**src/rtl/pipe_stage_reg.sv**
```systemverilog
// rtl/pipe_stage_reg.sv - pipeline stage register with stall, bubble and optional skid entry
module pipe_stage_reg #(
    parameter int               WIDTH     = 32,
    parameter logic [WIDTH-1:0] NOP_VALUE = {WIDTH{1'b0}},
    parameter bit               SKID      = 1'b1
) (
    input  logic             clk_i,
    input  logic             rst,
    input  logic             flush_i,
    input  logic             stall_i,
    input  logic             in_valid_i,
    output logic             in_ready_o,
    input  logic [WIDTH-1:0] in_data_i,
    output logic             out_valid_o,
    input  logic             out_ready_i,
    output logic [WIDTH-1:0] out_data_o,
    output logic [1:0]       occupancy_o
);

    typedef enum logic [1:0] {
        ST_EMPTY = 2'd0,
        ST_FULL  = 2'd1,
        ST_TWO   = 2'd2
    } state_e;

    state_e           state_q, state_d;
    logic [WIDTH-1:0] main_data_q, main_data_d;
    logic [WIDTH-1:0] skid_data_q, skid_data_d;
    logic             main_valid;
    logic             skid_valid;
    logic             accept;
    logic             drain;

    assign main_valid  = (state_q != ST_EMPTY);
    assign skid_valid  = (state_q == ST_TWO);
    assign out_valid_o = main_valid & ~stall_i;
    assign out_data_o  = main_data_q;
    assign occupancy_o = state_q;

    // With the skid entry, ready is cut off from out_ready_i so it never chains upstream.
    if (SKID) begin : g_skid_ready
        assign in_ready_o = ~skid_valid & ~stall_i & ~flush_i;
    end else begin : g_plain_ready
        assign in_ready_o = ~stall_i & ~flush_i & (~main_valid | out_ready_i);
    end

    assign accept = in_valid_i & in_ready_o;
    assign drain  = out_valid_o & out_ready_i;

    always_comb begin
        state_d     = state_q;
        main_data_d = main_data_q;
        skid_data_d = skid_data_q;
        if (flush_i) begin
            state_d     = ST_EMPTY;
            main_data_d = NOP_VALUE;
            skid_data_d = NOP_VALUE;
        end else if (!stall_i) begin
            case (state_q)
                ST_EMPTY: begin
                    if (accept) begin
                        state_d     = ST_FULL;
                        main_data_d = in_data_i;
                    end
                end
                ST_FULL: begin
                    if (accept && drain) begin
                        main_data_d = in_data_i;
                    end else if (accept) begin
                        // Only reachable with SKID: the plain register needs a drain to accept when full.
                        state_d     = ST_TWO;
                        skid_data_d = in_data_i;
                    end else if (drain) begin
                        state_d     = ST_EMPTY;
                        main_data_d = NOP_VALUE;
                    end
                end
                ST_TWO: begin
                    if (drain) begin
                        state_d     = ST_FULL;
                        main_data_d = skid_data_q;
                        skid_data_d = NOP_VALUE;
                    end
                end
                default: begin
                    state_d     = ST_EMPTY;
                    main_data_d = NOP_VALUE;
                    skid_data_d = NOP_VALUE;
                end
            endcase
        end
    end

    always_ff @(posedge clk_i or posedge rst) begin
        if (rst) begin
            state_q     <= ST_EMPTY;
            main_data_q <= NOP_VALUE;
            skid_data_q <= NOP_VALUE;
        end else begin
            state_q     <= state_d;
            main_data_q <= main_data_d;
            skid_data_q <= skid_data_d;
        end
    end

endmodule

```
**config.mk**
```make
export PLATFORM = ihp-sg13g2
export DESIGN_NAME = pipe_stage_reg
export DESIGN_NICKNAME = d
export VERILOG_FILES = /design/src/rtl/pipe_stage_reg.sv
export SDC_FILE = /design/constraint.sdc
export NUM_CORES = 1
export LEC_CHECK = 0
export BUFFER_PORTS_ARGS = -buffer_cell sg13g2_buf_2
export CAP_MARGIN = 20
export CORE_ASPECT_RATIO = 1.25
export CORE_MARGIN = 22
export CORE_UTILIZATION = 32
export CTS_CLUSTER_DIAMETER = 120
export DETAILED_ROUTE_END_ITERATION = 6
export MAX_ROUTING_LAYER = Metal4
export PLACE_DENSITY_LB_ADDON = 0.15
export SLEW_MARGIN = 15
export SYNTH_ARGS = -nofsm -noshare
export SYNTH_HDL_FRONTEND = slang
export SYNTH_SLANG_ARGS = --single-unit
```
**constraint.sdc**
```tcl
create_clock -name clk_i -period 1.4 [get_ports clk_i]
set_input_delay 0.07 -clock clk_i [delete_from_list [all_inputs] [get_ports clk_i]]
set_output_delay 0.07 -clock clk_i [all_outputs]
set_load 0.01 [all_outputs]
```
==> impl_metrics.toml, run 1 <==
[status]
status = "finished with violations"
violations = "max-fanout violations"

[yosys]
yosysSeqAreaShare = 0.504
ys_seq_elements = 66
synth_most_common_cell = "dfrbpq_1"
synth_area_per_cell_um2 = 20.7
synth_cell_types = 25
synthXorXnorAreaFrac = 0
synth_nets = 348
syn-cell-area_um2 = 6420
yosys.area.top_type = "dfrbpq_1"
yosysTopAreaCellShare = 0.504
synthMuxAreaShare = 0.184
synth_compound_area_frac = 0.112
ys_top_cells_by_count = "dfrbpq_1, mux2_1, o21ai_1, a22oi_1, and2_1"
ys.flop_type = "dfrbpq_1"
synthCells = 310
ys_warn_count = 1
synth_area_leaders = "dfrbpq_1, mux2_1, a22oi_1"
synth_comb_area_leader = "multiplexers"
yosys.area_share.simple = 0.123

[grt]
grt_usage = 0.0715
grt_pass1_wl_um = 19800
grt_max_degree = 17
grt_pass1_vias = 2867
antenna_found_initial = 0
overflow = 0

[clock_tree]
cts_sinks = 66
path_clk_slew_ns = 0.03
clk-insertion-delay-late_ns = 0.29
cts_root_buffer = "buf_8"
h-tree-depth = 4
cts_tree = "done"
cts-buffers-inserted = 17
clk_path_buf_depth = 2

[drt]
avgViaCountPerCell = 5.77
ant_nets = 0
route.detailed.drc = 0
wl_um = 12900
drt-initial-drc-count = 56
vias = 2564
dr.pass1.iters = 4
drt-wirelength-per-cell_um = 29.1

[floorplanning]
start_util = 0.328
die-height_um = 202
taps = 0
core_um2 = 19600
num_rows = 41
io_pins = 74
dieArea_um2 = 34500
die_width_um = 171

[sta]
rsz0062_at_grt = "false"
fmax_ghz = 0.792
worst_pin_slew_ns = 0.251
fin_crit_sh = 0.901
drv_slew = 0
period_needed_ns = 1.26
relSlewSlack = 0.900
hold_violations = 0
drv_fanout = 1
skew_ns = 0.00248
setup_tns_ns = 0
final-setup-viol-count = 0

[worst_setup_path]
cp.required_ns = 1.56
r2r_setup_slack_ns = 0.14
crit_fanout = 8
worstReg2RegEnd = "out_data_o[5]$_DFFE_PP0P_"
cp-end-kind = "flip-flop"
crit_chain = "mux2_1 -> a221oi_1 -> buf_2 -> buf_1 -> nand2_2 -> o21ai_1"
cp-start-kind = "flip-flop"
worst-setup-path-type = "flip-flop to flip-flop"
reg2reg_depth = 6
cp.arrival_ns = 1.42
r2r-start = "occupancy_o[1]$_DFFE_PP0P_"
cp_slowest_cell = "dfrbpq_1"
crit_path_start = "occupancy_o[1]$_DFFE_PP0P_"
max_stage_delay_ns = 0.23

[final_layout]
area_growth_syn_to_layout_pct = 24.7
drive_gt1_frac = 0.313
diodes = 0
utilization = 0.409
finalNetCount = 470

[power]
power.switching_uw = 998
power.density_nw_per_um2 = 713
peakVddDrop_mv = 7.04
clockPowerShare = 0.428
power.leakage_uw = 0.776
pwr-share-seq = 0.486
combPwrFrac = 0.086
p_int_uw = 4710
p_sw_frac = 0.175

[worst_hold_path]
min_path_type = "input port to async pin"

[placed_design]
dp_hpwl_um = 9970
portBuffers = 73
gp_congestion = 0.628

[flow_run]
drv_cap = 0
==> state kept, by name (all words and copies together), names as in the netlist <==
register	flops
out_data_o	32
skid_data_q	32
occupancy_o	2
==> how the worst max path moves through the flow <==
stage	to	slack (ns)	cells past startpoint
finish	out_data_o[5]$_DFFE_PP0P_	0.14	6
global route	out_data_o[29]$_DFFE_PP0P_	0.04	6
CTS	out_data_o[5]$_DFFE_PP0P_	0.14	6
detailed placement	out_data_o[5]$_DFFE_PP0P_	0.14	6
global placement	out_data_o[5]$_DFFE_PP0P_	0.17	6
floorplan	out_data_o[0]$_DFFE_PP0P_	0.34	6
==> critical path: cells and delay by family, from the launching register on <==
family,cells,cell delay (ns)
buffers and inverters,2,0.39
flip-flops,1,0.23
AO/OA/AOI/OAI,2,0.22
multiplexers,1,0.19
AND/OR/NAND/NOR,1,0.09
==> logic make-up after synthesis <==
kind of cell / Yosys count
buffers and inverters: 27
flip-flops: 66
AO/OA/AOI/OAI: 71
multiplexers: 65
AND/OR/NAND/NOR: 81
==> layer usage <==
layer   global-route usage  up-vias  wire (µm)
Metal1                   -     1414          -
Metal2               0.128     1139       7090
Metal3              0.0836       11       5780
Metal4                   0        0         31
Metal5                   -        -          0
==> cell usage in the layout, fill, tap and decap left out, drive strengths merged <==
master and n:
or2 3, dfrbpq 66, o21ai 33, nor2 5, mux2 65, or3 1, nor2b 5, a21oi 4
dlygate4sd3 8, nand2b 1, nand3b 2, buf 136, nand2 32, a22oi 32, a221oi 2, and2 32
inv 17
==> power groups by stage <==
stage / registers, µW / clock network [µW] / logic, µW
floorplan: 2810 / 0 / 300
finish: 2780 / 2440 / 490
global placement: 2800 / 0 / 488
global route: 2790 / 2560 / 545
CTS: 2780 / 2480 / 504
detailed placement: 2800 / 0 / 489
==> final cells by class <==
class / instances / area, µm²
fill: 1217 / 11600
clock inverter: 14 / 76.2
timing repair buffer: 127 / 1230
sequential: 66 / 3230
inverter: 3 / 18.1
clock buffer: 17 / 749
multi-input combinational: 217 / 2690
==> repair_timing <==
item	in CTS	in global routing
endpoints found under the hold margin	9	0
gates resized for setup	0	0
hold buffers	8	0
endpoints found under the setup margin	0	0
setup buffers	0	0
==> through the flow <==
step	hold slack, ns	worst slack, ns	total power (µW)	cells	instance area (µm²)
floorplan	0.175	0.336	3110	310	6420
global placement	0.265	0.166	3280	405	7040
detailed placement	0.272	0.139	3290	405	7040
CTS	0.000388	0.143	5770	444	8000
global route	0.00175	0.0366	5890	444	8000
finish	0.0156	0.138	5710	444	8000
(Power assumes the default switching activity.)
==> run 2, diff against run 1 <==
Settings changed: GPL_TIMING_DRIVEN set to 0, SKIP_LAST_GASP set to 1.
==> impl_metrics.toml, run 2 (synthesis gave the netlist of run 1 again) <==
[worst_setup_path]
cp-end-kind = "flip-flop"
cp.required_ns = 1.57
worst-setup-path-type = "flip-flop to flip-flop"
cp-start-kind = "flip-flop"
crit_fanout = 8
cp.arrival_ns = 1.50

[final_layout]
area_growth_syn_to_layout_pct = 32.6
finalNetCount = 492
finalNonFillerCells = 466
fillers = 1198
diodes = 0
layout_common_cells = "buf_2, mux2_1, dfrbpq_1"
layout_commonest_cell = "buf_2"
drive_gt1_frac = 0.330

[clock_tree]
clk_path_buf_depth = 2
path_clk_slew_ns = 0.03
clk-insertion-delay-late_ns = 0.29
cts-buffers-inserted = 17
cts_tree = "done"
h-tree-depth = 4
cts_root_buffer = "buf_8"
cts_sinks = 66

[power]
peakVddDrop_mv = 9.69
power.leakage_uw = 0.755
power.switching_uw = 1050
power.density_nw_per_um2 = 683
pwr-share-seq = 0.477
p_sw_frac = 0.180
combPwrFrac = 0.100
clockPowerShare = 0.423
p_total_uw = 5820
p_int_uw = 4770

[sta]
timing.final.ws_setup_ns = 0.0681
rsz0062_at_grt = "false"
skew_ns = 0.00220
hold_violations = 0
period_needed_ns = 1.33
fmax_ghz = 0.751
holdWs_ns = 0.0187
worst_pin_slew_ns = 0.296
drv_slew = 0
drv_fanout = 1
relSlewSlack = 0.882
final-setup-viol-count = 0
fin_crit_sh = 0.951

[drt]
wl_um = 14800
route.detailed.drc = 0
ant_nets = 0
wl_metal2_um = 8180
wl_metal4_um = 140
avgViaCountPerCell = 6.00
drt-initial-drc-count = 107
vias = 2796
metal3_length_um = 6460
drt-wirelength-per-cell_um = 31.7
dr.pass1.iters = 4

[placed_design]
dpl.cell_count = 416
gp_congestion = 0.625
dp_hpwl_um = 11400
dp_slack_ns = -0.472
portBuffers = 72

[grt]
grt_pass1_wl_um = 22200
overflow = 0
grt_max_degree = 17
grt_pass1_vias = 3148
grt_usage = 0.0822
antenna_found_initial = 0

[status]
violations = "max-fanout violations"
status = "finished with violations"

[floorplanning]
start_util = 0.328
taps = 0
die-height_um = 202
io_pins = 74
dieArea_um2 = 34500
die_width_um = 171
num_rows = 41
core_um2 = 19600

[worst_hold_path]
min_path_type = "input port to flip-flop"

[flow_run]
drv_cap = 0
[run 2: timing repair]
action / 4_1_cts / 5_1_grt
setup buffers: 2 / 2
pin swaps: 2 / 1
gates resized for setup: 14 / 7
endpoints found under the hold margin: 14 / 2
hold buffers: 13 / 2
gates cloned: 0 / 0
endpoints found under the setup margin: 34 / 27
[run 2: stage by stage]
step | util | area (µm²) | setup TNS (ns)
3_3_place_gp | 0.361 | 7070 | 0
5_1_grt | 0.435 | 8510 | 0
2_1_floorplan | - | 6420 | 0
3_5_place_dp | 0.374 | 7320 | -11.57
4_1_cts | 0.431 | 8430 | 0
6_report | 0.435 | 8510 | 0
[run 2: cell type report]
cell class	instances	area, µm²	share of cell area
Clock inverter	14	76.2	0.00896
Multi-Input combinational cell	217	2690	0.316
Buffer	24	481	0.0565
Sequential cell	66	3240	0.380
Inverter	3	18.1	0.00213
Clock buffer	17	749	0.0881
Timing Repair Buffer	125	1260	0.148
[run 2: power groups by stage]
| stage | Sequential [µW] | Combinational (µW) | Clock [µW] |
|---|---|---|---|
| 2_1_floorplan | 2810 | 300 | 0 |
| 3_3_place_gp | 2800 | 519 | 0 |
| 3_5_place_dp | 2800 | 552 | 0 |
| 4_1_cts | 2780 | 588 | 2500 |
| 5_1_grt | 2780 | 640 | 2570 |
| 6_report | 2770 | 583 | 2460 |
[run 2: routing by layer]
layer / track usage / vias to the layer above / share of wire
Metal3: 0.0928 / 24 / 0.44
Metal1: - / 1454 / -
Metal5: - / - / 0
Metal4: 0 / 0 / 0.0095
Metal2: 0.151 / 1318 / 0.55
[run 2: worst paths after layout]
| check | to | cells past startpoint | start | slack, ns |
|---|---|---|---|---|
| worst max-delay path | skid_data_q[14]$_DFFE_PP0P_ | 6 | occupancy_o[1]$_DFFE_PP0P_ | 0.07 |
| worst min-delay path | out_data_o[21]$_DFFE_PP0P_ | 3 | in_data_i[21] | 0.02 |
| worst max register to register | skid_data_q[14]$_DFFE_PP0P_ | 6 | occupancy_o[1]$_DFFE_PP0P_ | 0.07 |
| worst min register to register | out_data_o[9]$_DFFE_PP0P_ | 2 | out_data_o[9]$_DFFE_PP0P_ | 0.28 |
| max in group asynchronous | skid_data_q[13]$_DFFE_PP0P_ | 5 | rst | 0.63 |
| min in group asynchronous | skid_data_q[12]$_DFFE_PP0P_ | 3 | rst | 0.19 |
[run 2: critical path, cell delays in order (launching register included)]
cell,delay (ns)
dfrbpq_2,0.21
buf_1,0.08
or2_2,0.13
a21oi_2,0.19
buf_8,0.14
buf_1,0.23
mux2_1,0.22
==> run 3, diff against run 2 <==
Settings changed: CELL_PAD_IN_SITES_DETAIL_PLACEMENT set to 1, CELL_PAD_IN_SITES_GLOBAL_PLACEMENT set to 2, CORE_MARGIN 22 to 25, RECOVER_POWER set to 50.
==> impl_metrics.toml, run 3 (synthesis gave the netlist of run 1 again) <==
[power]
power.leakage_uw = 0.721
peakVddDrop_mv = 10.2
power.density_nw_per_um2 = 690

[grt]
grt_usage = 0.0817
grt_pass1_wl_um = 23200
overflow = 0
antenna_found_initial = 0
grt_max_degree = 17
grt_pass1_vias = 3185

[clock_tree]
cts_sinks = 66
cts-buffers-inserted = 17
clk-insertion-delay-late_ns = 0.29
h-tree-depth = 4
cts_tree = "done"
cts_root_buffer = "buf_8"
clk_path_buf_depth = 2
path_clk_slew_ns = 0.03

[drt]
drt-wirelength-per-cell_um = 33.6
metal3_length_um = 6730
wl_um = 15500
drt-initial-drc-count = 109
wl_metal4_um = 115
route.detailed.drc = 0
dr.pass1.iters = 4
vias = 2751
avgViaCountPerCell = 5.97
ant_nets = 0
wl_metal2_um = 8650

[worst_hold_path]
min_path_type = "input port to flip-flop"
holdPathStages = 3

[worst_setup_path]
cp_top_family = "buffers and inverters"
crit_path_frequent_cell = "buf_8"
max_stage_delay_ns = 0.23
crit_cells = 8
crit_chain = "mux2_1 -> a221oi_1 -> buf_8 -> buf_8 -> buf_16 -> buf_4 -> nand2_2 -> o21ai_1"
worst-path-buf-inv = 4
crit_fanout = 8
cp.required_ns = 1.56
cp.arrival_ns = 1.45
cp-start-kind = "flip-flop"
cp-end-kind = "flip-flop"
cp_slowest_cell = "dfrbpq_2"
worst-setup-path-type = "flip-flop to flip-flop"
reg2reg_depth = 8

[final_layout]
layout_common_cells = "mux2_1, dfrbpq_1, buf_2"
finalNetCount = 487
fin_area_um2 = 8400
area_growth_syn_to_layout_pct = 30.8
diodes = 0
drive_gt1_frac = 0.297

[floorplanning]
core_um2 = 19500
die-height_um = 208
num_rows = 41
start_util = 0.329
die_width_um = 177
dieArea_um2 = 36800
taps = 0
io_pins = 74

[sta]
worst_pin_slew_ns = 0.275
fin_crit_sh = 0.925
period_needed_ns = 1.29
drv_fanout = 1
final-setup-viol-count = 0
drv_slew = 0
rsz0062_at_grt = "false"
relSlewSlack = 0.890
fmax_ghz = 0.772
hold_violations = 0
holdWs_ns = 0.0137
skew_ns = 0.00684

[flow_run]
drv_cap = 0

[placed_design]
dpl_cell_area_um2 = 7330
gp_congestion = 0.627
dp_hpwl_um = 12000
portBuffers = 72

[status]
status = "finished with violations"
violations = "max-fanout violations"
-- run 3: changes by cell type in the layout (fill, tap and decap cells not counted), sizes merged --
cell / change
buf: +2
dlygate4sd3: -7
-- run 3: power by group --
part	total (µW)	switching [µW]	internal (µW)
Combinational	566	277	288
Sequential	2770	48.9	2720
Clock	2460	719	1740
Total	5800	1050	4750
-- run 3: per-layer routing --
metal / vias to the layer above / track usage / part of all wire
Metal1: 1449 / - / -
Metal2: 1288 / 0.148 / 0.56
Metal3: 14 / 0.0938 / 0.43
Metal4: 0 / 0 / 0.0074
Metal5: - / - / 0
-- run 3: through the flow --
stage               total power [µW]  setup WS [ns]  instances  setup TNS [ns]   util
floorplan                       3110          0.336        310               0      -
global placement                3320          0.155        382               0  0.363
detailed placement              3360         -0.445        417          -11.42  0.376
CTS                             5850        0.00257        455               0  0.427
global route                    5980        0.00190        461               0  0.431
finish                          5800          0.105        461               0  0.431
-- run 3: repair_timing --
action | 4_1_cts | 5_1_grt
resized for setup | 17 | 12
hold endpoints to repair | 6 | 3
hold buffers | 5 | 3
setup buffers | 2 | 3
pin swaps | 2 | 2
endpoints found under the setup margin | 34 | 53
-- run 3: area by class of cell --
class                      count  area (µm²)
clock inverter                14        76.2
fill                        1313       11100
sequential                    66        3240
timing repair buffer         120        1140
buffer                        24         481
inverter                       3        18.1
clock buffer                  17         749
multi-input combinational    217        2690
-- run 3: worst min-delay path, stage by stage --
cell and delay [ns]:
buf_2 0.07, a22oi_1 0.08, o21ai_1 0.06
-- run 3: worst paths after layout --
kind / start / endpoint / slack (ns)
max in group asynchronous: rst / skid_data_q[8]$_DFFE_PP0P_ / 0.68
setup / recovery: occupancy_o[1]$_DFFE_PP0P_ / out_data_o[23]$_DFFE_PP0P_ / 0.11
setup reg to reg: occupancy_o[1]$_DFFE_PP0P_ / out_data_o[23]$_DFFE_PP0P_ / 0.11
min in group asynchronous: rst / skid_data_q[11]$_DFFE_PP0P_ / 0.28
hold reg to reg: out_data_o[4]$_DFFE_PP0P_ / out_data_o[4]$_DFFE_PP0P_ / 0.28
hold / removal: in_data_i[12] / out_data_o[12]$_DFFE_PP0P_ / 0.01
